File: src/rtl/mem_arbiter.sv
`default_nettype none
// ============================================================================
// mem_arbiter : serialises icache/dcache word requests onto one RAM port
// Revision    : 1.0
// ============================================================================
module mem_arbiter #(
  parameter int ADDR_W       = 32,
  parameter int DATA_W       = 32,
  parameter int STARVE_LIMIT = 4
) (
  input  logic              CLK,
  input  logic              nRST,
  input  logic              iREN,
  input  logic [ADDR_W-1:0] iaddr,
  output logic [DATA_W-1:0] iload,
  output logic              iwait,
  input  logic              dREN,
  input  logic              dWEN,
  input  logic [ADDR_W-1:0] daddr,
  input  logic [DATA_W-1:0] dstore,
  output logic [DATA_W-1:0] dload,
  output logic              dwait,
  output logic              ramREN,
  output logic              ramWEN,
  output logic [ADDR_W-1:0] ramaddr,
  output logic [DATA_W-1:0] ramstore,
  input  logic [DATA_W-1:0] ramload,
  input  logic [1:0]        ramstate,
  output logic              ram_err
);

  localparam int         CNT_W      = $clog2(STARVE_LIMIT + 1);
  localparam logic [1:0] RAM_ACCESS = 2'd2;
  localparam logic [1:0] RAM_ERROR  = 2'd3;

  typedef enum logic [1:0] {
    IDLE   = 2'd0,
    DGRANT = 2'd1,
    IGRANT = 2'd2
  } state_t;

  state_t           state;
  logic [CNT_W-1:0] starve_cnt;

  logic d_req;
  logic access;
  logic starve_full;

  assign d_req       = dREN | dWEN;
  assign access      = (ramstate == RAM_ACCESS);
  assign starve_full = (starve_cnt == CNT_W'(STARVE_LIMIT));

  assign iload = ramload;
  assign dload = ramload;

  always_ff @(posedge CLK or negedge nRST) begin
    if (!nRST) begin
      state      <= IDLE;
      starve_cnt <= '0;
      ram_err    <= 1'b0;
    end else begin
      if (ramstate == RAM_ERROR)
        ram_err <= 1'b1;
      unique case (state)
        IDLE: begin
          if (d_req && !(iREN && starve_full))
            state <= DGRANT;
          else if (iREN)
            state <= IGRANT;
        end
        DGRANT: begin
          // A dropped request aborts without touching the starvation count
          if (!d_req) begin
            state <= IDLE;
          end else if (access) begin
            state <= IDLE;
            if (iREN) begin
              if (!starve_full)
                starve_cnt <= starve_cnt + CNT_W'(1);
            end else begin
              starve_cnt <= '0;
            end
          end
        end
        IGRANT: begin
          if (!iREN) begin
            state <= IDLE;
          end else if (access) begin
            state      <= IDLE;
            starve_cnt <= '0;
          end
        end
        default: state <= IDLE;
      endcase
    end
  end

  // RAM controls follow the live request so an abort or reset drops them at once
  always_comb begin
    ramREN   = 1'b0;
    ramWEN   = 1'b0;
    ramaddr  = '0;
    ramstore = '0;
    iwait    = 1'b1;
    dwait    = 1'b1;
    unique case (state)
      DGRANT: begin
        ramaddr  = daddr;
        ramstore = dstore;
        ramWEN   = dWEN;
        ramREN   = dREN & ~dWEN;
        dwait    = ~(d_req & access);
      end
      IGRANT: begin
        ramaddr = iaddr;
        ramREN  = iREN;
        iwait   = ~(iREN & access);
      end
      default: ;
    endcase
  end

endmodule
`default_nettype wire

File: config.mk
export PLATFORM = ihp-sg13g2
export DESIGN_NAME = mem_arbiter
export DESIGN_NICKNAME = d
export VERILOG_FILES = /design/src/rtl/mem_arbiter.sv
export SDC_FILE = /design/constraint.sdc
export NUM_CORES = 1
export LEC_CHECK = 0
export CAP_MARGIN = 20
export CORE_AREA = 18 18 81 84
export DETAILED_ROUTE_END_ITERATION = 10
export DIE_AREA = 0 0 99 102
export DONT_BUFFER_PORTS = 1
export GPL_TIMING_DRIVEN = 0
export PLACE_DENSITY = 0.79
export SLEW_MARGIN = 0
export SYNTH_ARGS = -nofsm -noshare
export SYNTH_HDL_FRONTEND = slang
export SYNTH_SLANG_ARGS = --single-unit
File: constraint.sdc
create_clock -name CLK -period 0.85 [get_ports CLK]
set_input_delay 0.17 -clock CLK [delete_from_list [all_inputs] [get_ports CLK]]
set_output_delay 0.17 -clock CLK [all_outputs]
set_load 0.02 [all_outputs]
# Word level (Yosys, flattened, before mapping)
# Cells that the tools add are included.
# totals
register_bits	6
in_bits	135
# op_classes
addsub	1
eq_ne	11
muxes	19
bitwise_logic	7
reduce_logical	6
# ops
cell	count
32-bit one-hot mux with 2 select lines	1
32-bit 2-to-1 mux	1
3-bit 2-to-1 mux	6
2-bit 2-to-1 mux	5
2-bit inequality test, second input constant	4
2-bit equality test, second input constant	3
3-bit inequality test, second input constant	2
2-bit one-hot mux with 3 select lines	1
3-bit one-hot mux with 2 select lines	1
6-bit AND reduction	1
3-bit by 1-bit adder with 3-bit output, second input constant	1
1-bit bitwise AND	3
3-bit equality test, second input constant	1
1-bit 2-to-1 mux	3
1-bit inverter	3
2-bit by 1-bit equality test with 1-bit output, second input constant	1
1-bit logical AND	2
2-bit logical NOT	1
1-bit one-hot mux with 2 select lines	1
2-bit nonzero test	1
1-bit logical NOT	1
1-bit OR	1

# Logic depth before layout (Yosys ltp)
# Gate-level depths: netlist of run 1.
# logic_depth
depth_word	6
depth_mapped	5
mapped_depth_nobuf	4

# Worst setup path before layout of run 1
# No wires, ideal clock.
# synth_timing
kind	register to output
from	reg state[0]
to	out ramaddr[24]
arrival_time_ns	0.768
setup_slack_ns	-0.088
path_stages_with_launch	6
path_cell_list	dfrbpq_1 -> nor2b_2 -> buf_4 -> buf_2 -> a22oi_1 -> inv_1
# synth_via
elab_chain_cells	2
elab_cells_between_ends	3
classes_between	2 x eq/ne; 1 x mux
# synth_rtl
item	line	text
start, declared	42	state_t state;
start signal, assigned	58	state <= IDLE;
start signal, assigned	67	state <= DGRANT;
start signal, assigned	69	state <= IGRANT;
2-bit equality test / 2-bit by 1-bit equality test with 1-bit output (equally long branches)	106	unique case (state)
32-bit one-hot mux with 2 select lines *	106	
end, declared	25	output logic [ADDR_W-1:0] ramaddr,
# Every way passes the cells marked *; elsewhere a longest branch is shown, timed or not.

# Worst setup path in the final report of run 1
# layout_timing
from	reg state[0]
to	out ramaddr[20]
# Same word-level chain as after synthesis.

==> results of run 1 <==
flip-flops by register name, summed over array words and instances, names as in the netlist:
| signal | count |
|---|---|
| state | 2 |
| ram_err | 1 |
| starve_cnt | 3 |
path summary, 6_finish.rpt:
path                            endpoint  slack [ns]
max in group asynchronous  starve_cnt[2]        0.71
min                        starve_cnt[0]        0.12
max                          ramaddr[20]       -0.25
min in group CLK                state[1]        0.12
min reg2reg                starve_cnt[1]        0.36
max reg2reg                starve_cnt[2]       -0.18
power by group:
part / switching (W) / total [W] / internal [W]
clock network: 0.0000678 / 0.000150 / 0.0000825
registers: 0.0000539 / 0.000526 / 0.000472
logic: 0.000998 / 0.00195 / 0.000947
total: 0.00112 / 0.00262 / 0.00150
metal layers:
metal	up-vias	routed length, µm
Metal5	-	4
Metal2	781	5770
Metal1	702	-
Metal3	120	4710
Metal4	4	826
area by class of cell:
class	count	share of cell area
Timing Repair Buffer	28	0.188
Buffer	74	0.238
Sequential cell	6	0.101
Clock buffer	4	0.0117
Multi-Input combinational cell	102	0.378
Inverter	34	0.0833
logic make-up (layout without fill, tap and decap cells):
logic type / Yosys count / count (layout) / share of synthesized area
buffers and inverters: 108 / 140 / 0.360
and+or+nand+nor: 60 / 60 / 0.279
AOI/OAI and AO/OA: 42 / 42 / 0.220
DFF: 6 / 6 / 0.142
metrics by stage:
stage	area, µm²	setup slack [ns]	cells	power (W)	utilization
2_1_floorplan	2170	-0.0268	216	0.00161	-
3_3_place_gp	2170	-0.147	216	0.00179	0.542
6_report	2940	-0.251	248	0.00262	0.733
4_1_cts	2760	-0.222	242	0.00243	0.688
3_5_place_dp	2240	-0.436	225	0.00183	0.558
5_1_grt	2940	-0.301	248	0.00273	0.733
cells in the mapped netlist:
cell type / count / area share
nor3_1: 1 / 0.0044
buf_4: 2 / 0.014
inv_1: 34 / 0.089
a21o_1: 3 / 0.018
or3_1: 1 / 0.0061
dfrbpq_1: 6 / 0.14
o21ai_1: 5 / 0.022
a22oi_1: 32 / 0.17
nor2_1: 2 / 0.0070
nor2b_1: 2 / 0.0088
nor3_2: 1 / 0.0079
a221oi_1: 1 / 0.0070
buf_2: 4 / 0.018
nand2b_1: 7 / 0.031
nor2b_2: 3 / 0.018
buf_1: 68 / 0.24
and4_1: 1 / 0.0070
nand3b_1: 2 / 0.012
or2_1: 1 / 0.0044
and3_1: 1 / 0.0061
nand4_1: 2 / 0.011
nand2_1: 3 / 0.011
and2_1: 33 / 0.14
a21oi_1: 1 / 0.0044
worst max-delay path, stage by stage, from the launching register on:
cell and delay [ns]:
dfrbpq_2 0.19, nor2b_2 0.14, buf_8 0.10, buf_16 0.08, buf_16 0.07, buf_16 0.06
a22oi_1 0.08, inv_2 0.07
timing repair:
item                                   4_1_cts  5_1_grt
pin swaps                                   57       15
resized for setup                           61       17
endpoints found under the hold margin        0        0
setup endpoints to repair                   70       71
setup buffers                               13        6
==> flow_metrics.env, run 1 <==
export IMPL_grt_metal3_usage=0.198
export IMPL_fin_nets=384
export IMPL_busiest_layer="Metal2"
export IMPL_insertion_delay_ns=0.15
export IMPL_grt_use_metal2=0.353
export IMPL_hold_viol=0
export IMPL_netlist_cell_type_count=24
export IMPL_overflow=0
export IMPL_clk_pin_slew_ns=0.04
export IMPL_rsz0062_at_grt="yes"
export IMPL_violations="negative setup slack"
export IMPL_initial_core_util=0.516
export IMPL_required_ns=0.68
export IMPL_cts_buffer_depth=2
export IMPL_drv_fanout=0
export IMPL_multi_input_area_mm2=0.00111
export IMPL_htree_levels=1
export IMPL_dr_pass1_iters=4
export IMPL_crit_start="state[0]"
export IMPL_dp_hpwl_um=9290
export IMPL_critPathMaxFanout=8
export IMPL_cts_sinks=6
export IMPL_rr_startpoint="state[0]"
export IMPL_timing_hold_ws_ns=0.116
export IMPL_holdCritPathClass="in -> async"
export IMPL_max_slew_margin_rel=0.898
export IMPL_worst_slew_pin_slew_ns=0.255
export IMPL_layout_common_cells="buf_1, inv_2, and2_2, a22oi_1"
export IMPL_fillers=183
export IMPL_setup_viol=71
export IMPL_grt_pass1_wl_um=14200
export IMPL_clockRootBuffer="buf_2"
export IMPL_holdBufCountCts=0
export IMPL_drive_above_1_share=0.415
export IMPL_status="complete, but fails checks"
export IMPL_setup_ws_ns=-0.251
export IMPL_first_global_vias=1397
export IMPL_numCtsBuffers=3
export IMPL_antenna_found_initial=0
export IMPL_drt_initial_drc_count=101
export IMPL_place_congestion=0.581
export IMPL_grtUsageTotal=0.135
export IMPL_path_class="reg -> out"
export IMPL_wl_per_cell_um=45.6
export IMPL_portBuffers=0
export IMPL_fp_row_count=17
export IMPL_cellPowerDensity_mw_per_mm2=891
export IMPL_yosysWarnings=1
export IMPL_drv_cap=0
export IMPL_avgSynthCellArea_um2=9.58
export IMPL_synth_seq_area_share=0.142
export IMPL_skew_ns=0.00509
export IMPL_die_h_um=102
export IMPL_nWellTaps=0
export IMPL_final_common_cell="buf_1"
export IMPL_arrival_ns=0.93
export IMPL_ant_nets=0
export IMPL_dieArea_mm2=0.0101
export IMPL_fin_tns_setup_ns=-14.89
export IMPL_period_minus_slack_ns=1.10
export IMPL_drc_errors=0
export IMPL_syn_cell_area_mm2=0.00207
export IMPL_critPathLaunchType="flip-flop"
export IMPL_grt_max_degree=11
export IMPL_fin_crit_sh=1.30
export IMPL_ir_drop_uv=14200
export IMPL_syn_num_nets=351
export IMPL_area_delta_synth_final_pct=42.1
export IMPL_drv_slew=0
export IMPL_viasPerCell=6.48
export IMPL_coreArea_mm2=0.00401
export IMPL_power_leakage_nw=101
export IMPL_finalWirelength_um=11300
export IMPL_max_freq_ghz=0.908
export IMPL_antenna_cells=0
export IMPL_synth_cells=216
export IMPL_pin_count=268
export IMPL_grt_util_metal4=0.00282
export IMPL_ys_ff_latch=6
export IMPL_worstSetupEndpointType="primary output"
export IMPL_die_w_um=99
export IMPL_vias=1607
export IMPL_cts_tree="done"
export IMPL_rr_worst_depth=7
export IMPL_regArea_um2=298
Note: power is estimated with default switching activity, not from simulation.
==> inputs of run 2 (changes only) <==
--- a/config.mk
+++ b/config.mk
@@ -5,13 +5,14 @@
 export SDC_FILE = /design/constraint.sdc
 export NUM_CORES = 1
 export LEC_CHECK = 0
-export CAP_MARGIN = 20
-export CORE_AREA = 18 18 81 84
+export CELL_PAD_IN_SITES_DETAIL_PLACEMENT = 0
+export CELL_PAD_IN_SITES_GLOBAL_PLACEMENT = 1
+export CORE_UTILIZATION = 32
 export DETAILED_ROUTE_END_ITERATION = 10
-export DIE_AREA = 0 0 99 102
 export DONT_BUFFER_PORTS = 1
 export GPL_TIMING_DRIVEN = 0
-export PLACE_DENSITY = 0.79
+export MAX_ROUTING_LAYER = Metal4
+export PLACE_DENSITY = 0.85
 export SLEW_MARGIN = 0
 export SYNTH_ARGS = -nofsm -noshare
 export SYNTH_HDL_FRONTEND = slang
==> flow_metrics.env, run 2 (synthesis gave the netlist of run 1 again) <==
export IMPL_power_leakage_nw=223
export IMPL_period_minus_slack_ns=1.09
export IMPL_crit_cells=6
export IMPL_portBuffers=0
export IMPL_area_delta_synth_final_pct=42.5
export IMPL_vias=1372
export IMPL_ir_drop_uv=11100
export IMPL_fin_crit_sh=1.28
export IMPL_drt_initial_drc_count=74
export IMPL_drv_fanout=0
export IMPL_regArea_um2=298
export IMPL_fillers=373
export IMPL_cts_buffer_depth=2
export IMPL_dr_pass1_iters=4
export IMPL_cts_tree="done"
export IMPL_hold_viol=0
export IMPL_overflow=0
export IMPL_worst_slew_pin_slew_ns=0.265
export IMPL_timing_hold_ws_ns=0.105
export IMPL_die_w_um=115
export IMPL_viasPerCell=5.51
export IMPL_final_common_cell="buf_1"
export IMPL_final_core_util=0.487
export IMPL_setup_viol=71
export IMPL_grt_pass1_wl_um=13100
export IMPL_stdcell_count=249
export IMPL_wl_per_cell_um=39.3
export IMPL_cp_num_buf_inv=4
export IMPL_antenna_found_initial=0
export IMPL_arrival_ns=0.92
export IMPL_first_global_vias=1393
export IMPL_crit_end="ramstore[10]"
export IMPL_holdBufCountCts=0
export IMPL_path_class="reg -> out"
export IMPL_dieArea_mm2=0.0133
export IMPL_critPathLaunchType="flip-flop"
export IMPL_max_flop_register="starve_cnt"
export IMPL_violations="negative setup slack"
export IMPL_drive_above_1_share=0.414
export IMPL_insertion_delay_ns=0.16
export IMPL_rsz0062_at_grt="yes"
export IMPL_critPathMaxFanout=8
export IMPL_dp_hpwl_um=8670
export IMPL_required_ns=0.68
export IMPL_holdCritPathClass="in -> async"
export IMPL_nWellTaps=0
export IMPL_cp_common_cell="buf_16"
export IMPL_max_slew_margin_rel=0.894
export IMPL_fp_row_count=20
export IMPL_rr_startpoint="state[0]"
export IMPL_drc_errors=0
export IMPL_htree_levels=1
export IMPL_crit_start="state[0]"
export IMPL_fin_area_mm2=0.00295
export IMPL_largest_reg_flops=3
export IMPL_initial_core_util=0.342
export IMPL_skew_ns=0.00268
export IMPL_place_congestion=0.915
export IMPL_cts_sinks=6
export IMPL_fin_nets=385
export IMPL_layout_common_cells="buf_1, inv_2, and2_2, a22oi_1"
export IMPL_dp_slack_ns=-0.507
export IMPL_drv_slew=0
export IMPL_pin_count=268
export IMPL_slowest_stage="dfrbpq_2"
export IMPL_die_h_um=115
export IMPL_cp_top_family="buffers and inverters"
export IMPL_finalWirelength_um=9790
export IMPL_rrSetupSlack_ns=-0.21
export IMPL_drv_cap=0
export IMPL_crit_chain="nor2b_2 -> buf_8 -> buf_2 -> buf_16 -> buf_16 -> and2_2"
export IMPL_setup_ws_ns=-0.235
export IMPL_grt_max_degree=11
export IMPL_multi_input_area_mm2=0.00111
export IMPL_coreArea_mm2=0.00606
export IMPL_numCtsBuffers=3
export IMPL_status="complete, but fails checks"
export IMPL_clk_pin_slew_ns=0.03
export IMPL_cellPowerDensity_mw_per_mm2=894
export IMPL_slowest_delay_ns=0.18
export IMPL_grtUsageTotal=0.128
export IMPL_worstSetupEndpointType="primary output"
export IMPL_rr_worst_depth=7
export IMPL_max_freq_ghz=0.922
export IMPL_reg_top3="starve_cnt x3, state x2, ram_err x1"
export IMPL_clockRootBuffer="buf_4"
export IMPL_reg2reg_to="starve_cnt[2]"
export IMPL_placed_cell_area_mm2=0.00223
export IMPL_place_inst=224
export IMPL_antenna_cells=0
export IMPL_ant_nets=0
==> run 2: cell count changes in the layout (fill, tap and decap cells not counted) <==
cell,previous run,this run
buf_1,78,79
nand2_1,3,2
nor3_2,2,1
nand2_2,0,1
buf_4,2,3
buf_2,8,7
nor3_1,0,1
==> run 2: what timing repair did <==
action	4_1_cts	5_1_grt
pin swaps	65	8
gates resized for setup	58	16
endpoints found under the hold margin	0	0
setup buffers	16	4
setup endpoints to repair	71	71
==> run 2: worst min-delay path by stage <==
stage               from  endpoint  slack (ns)  depth (start not counted)
floorplan           iREN  state[1]        0.26                          2
global placement    nRST   ram_err        0.27                          0
detailed placement  nRST   ram_err        0.27                          0
CTS                 nRST   ram_err        0.10                          0
global route        nRST   ram_err        0.09                          0
finish              nRST   ram_err        0.11                          0
==> run 2: routing by layer <==
metal,share of wire,up-vias,GRT usage,wire length [µm]
Metal5,0,-,-,0
Metal4,0.014,0,0.00175,138
Metal3,0.48,24,0.150,4660
Metal2,0.51,642,0.224,4990
Metal1,-,706,-,-
==> run 2: power breakdown <==
group / internal, W / switching (W) / total [W]
logic: 0.000948 / 0.000964 / 0.00191
registers: 0.000473 / 0.0000448 / 0.000518
clock network: 0.000142 / 0.0000662 / 0.000208
total: 0.00156 / 0.00107 / 0.00264
==> run 2: metrics by stage <==
stage                     power (W)  TNS [ns]
final                       0.00264    -14.41
after detailed placement    0.00182    -18.68
after global placement      0.00178     -7.65
after global routing        0.00278    -18.41
after floorplan             0.00161    -0.514
after CTS                   0.00241    -13.95
==> run 2: cell type report <==
cell class                      count  area share
Buffer                             74       0.237
Sequential cell                     6       0.101
Multi-Input combinational cell    102       0.375
Inverter                           34      0.0830
Clock buffer                        4      0.0172
Timing Repair Buffer               29       0.186
==> inputs of run 3 (changes only) <==
--- a/config.mk
+++ b/config.mk
@@ -7,13 +7,14 @@
 export LEC_CHECK = 0
 export CELL_PAD_IN_SITES_DETAIL_PLACEMENT = 0
 export CELL_PAD_IN_SITES_GLOBAL_PLACEMENT = 1
-export CORE_UTILIZATION = 32
+export CORE_UTILIZATION = 35
 export DETAILED_ROUTE_END_ITERATION = 10
 export DONT_BUFFER_PORTS = 1
 export GPL_TIMING_DRIVEN = 0
 export MAX_ROUTING_LAYER = Metal4
-export PLACE_DENSITY = 0.85
+export PLACE_DENSITY = 0.88
 export SLEW_MARGIN = 0
 export SYNTH_ARGS = -nofsm -noshare
 export SYNTH_HDL_FRONTEND = slang
 export SYNTH_SLANG_ARGS = --single-unit
+export TNS_END_PERCENT = 10
==> constraint.sdc (replaced) <==
create_clock -name CLK -period 1.05 [get_ports CLK]
set_input_delay 0.21 -clock CLK [delete_from_list [all_inputs] [get_ports CLK]]
set_output_delay 0.21 -clock CLK [all_outputs]
set_load 0.02 [all_outputs]
==> flow_metrics.env, run 3 (synthesis gave the netlist of run 1 again) <==
export IMPL_antenna_cells=0
export IMPL_p_total_w=0.00199
export IMPL_grtUsageTotal=0.136
export IMPL_p_seq_frac=0.213
export IMPL_cts_buffer_depth=2
export IMPL_max_freq_ghz=0.890
export IMPL_setup_viol=59
export IMPL_portBuffers=0
export IMPL_first_global_vias=1436
export IMPL_place_congestion=0.908
export IMPL_nWellTaps=0
export IMPL_metal2_length_um=5080
export IMPL_drv_fanout=0
export IMPL_combPwrFrac=0.712
export IMPL_setup_ws_ns=-0.0736
export IMPL_insertion_delay_ns=0.15
export IMPL_layout_common_cells="buf_1, inv_2, a22oi_1, and2_2, buf_2"
export IMPL_status="complete, but fails checks"
export IMPL_fp_row_count=19
export IMPL_intPower_w=0.00114
export IMPL_fin_crit_sh=1.07
export IMPL_max_slew_margin_rel=0.897
export IMPL_vias=1400
export IMPL_worstSetupEndpointType="primary output"
export IMPL_cts_sinks=6
export IMPL_grt_pass1_wl_um=13000
export IMPL_critPathMaxFanout=8
export IMPL_initial_core_util=0.378
export IMPL_drive_above_1_share=0.421
export IMPL_fin_nets=377
export IMPL_coreArea_mm2=0.00548
export IMPL_die_w_um=112
export IMPL_overflow=0
export IMPL_route_metal4_wl_um=151
export IMPL_clk_pin_slew_ns=0.03
export IMPL_worst_slew_pin_slew_ns=0.258
export IMPL_ant_nets=0
export IMPL_drv_slew=0
export IMPL_p_clk_frac=0.076
export IMPL_skew_ns=0.000207
export IMPL_cts_tree="done"
export IMPL_grt_max_degree=11
export IMPL_largest_reg_flops=3
export IMPL_period_minus_slack_ns=1.12
export IMPL_drv_cap=0
export IMPL_violations="negative setup slack"
export IMPL_path_class="reg -> out"
export IMPL_die_h_um=112
export IMPL_antenna_found_initial=0
export IMPL_arrival_ns=0.91
export IMPL_timing_hold_ws_ns=0.148
export IMPL_viasPerCell=5.83
export IMPL_dieArea_mm2=0.0125
export IMPL_holdCritPathClass="in -> async"
export IMPL_rsz0062_at_grt="yes"
export IMPL_final_common_cell="buf_1"
export IMPL_clockRootBuffer="buf_4"
export IMPL_area_delta_synth_final_pct=33.0
export IMPL_reg_top3="starve_cnt x3, state x2, ram_err x1"
export IMPL_drt_initial_drc_count=52
export IMPL_required_ns=0.84
export IMPL_dp_hpwl_um=8760
export IMPL_cellPowerDensity_mw_per_mm2=722
export IMPL_max_flop_register="starve_cnt"
export IMPL_wl_per_cell_um=41.4
export IMPL_drc_errors=0
export IMPL_holdBufCountCts=0
export IMPL_pin_count=268
export IMPL_final_core_util=0.502
export IMPL_fin_tns_setup_ns=-2.33
export IMPL_p_sw_w=0.000851
export IMPL_ir_drop_uv=5800
export IMPL_power_leakage_nw=193
export IMPL_finalWirelength_um=9940
export IMPL_swShare=0.428
export IMPL_hold_viol=0
export IMPL_critPathLaunchType="flip-flop"
export IMPL_route_metal3_wl_um=4700
export IMPL_dr_pass1_iters=4
export IMPL_numCtsBuffers=3
export IMPL_htree_levels=1
[run 3: final cells by class]
| class | instances | area, µm² |
|---|---|---|
| plain buffers | 73 | 648 |
| clock buffers | 3 | 43.5 |
| fillers | 342 | 2730 |
| inverters | 34 | 245 |
| multi-input cells | 102 | 1100 |
| flip-flops and latches | 6 | 298 |
| repair buffers | 22 | 419 |
[run 3: critical path, cell delays in order (launching register included)]
cell	delay, ns
dfrbpq_2	0.18
nor2b_2	0.13
buf_8	0.10
buf_16	0.07
buf_16	0.07
buf_16	0.06
a22oi_1	0.07
inv_2	0.07
[run 3: what timing repair did]
action,4_1_cts,5_1_grt
endpoints found under the setup margin,65,64
resized for setup,99,15
pin swaps,37,23
setup buffers,8,4
[run 3: worst paths after layout]
kind | startpoint | to | slack, ns | cells after the start
max in group asynchronous | nRST | ram_err | 0.88 | 0
min in group CLK | iREN | state[1] | 0.15 | 2
worst min register to register | starve_cnt[1] | starve_cnt[1] | 0.35 | 1
worst max register to register | state[0] | starve_cnt[2] | 0.07 | 6
worst max-delay path | state[0] | ramaddr[14] | -0.07 | 7
worst min-delay path | nRST | starve_cnt[2] | 0.15 | 0
[run 3: metrics by stage]
step,cell area (µm²),cells,setup WS (ns)
after detailed placement,2130,224,-0.393
after CTS,2600,234,-0.0893
after global routing,2750,240,-0.127
after floorplan,2070,216,0.0720
after global placement,2070,216,-0.0723
final,2750,240,-0.0736
[run 3: power by group through the flow]
stage | sequential [W] | combinational (W) | clock [W]
6_report | 0.000422 | 0.00141 | 0.000151
5_1_grt | 0.000428 | 0.00148 | 0.000163
4_1_cts | 0.000423 | 0.00130 | 0.000153
3_5_place_dp | 0.000430 | 0.000982 | 0
3_3_place_gp | 0.000429 | 0.000955 | 0
2_1_floorplan | 0.000416 | 0.000818 | 0
[run 3: layer usage]
layer / vias up / global-route usage / share of wire
Metal5: - / - / 0
Metal4: 0 / 0 / 0.015
Metal3: 40 / 0.164 / 0.47
Metal2: 676 / 0.233 / 0.51
Metal1: 684 / - / -
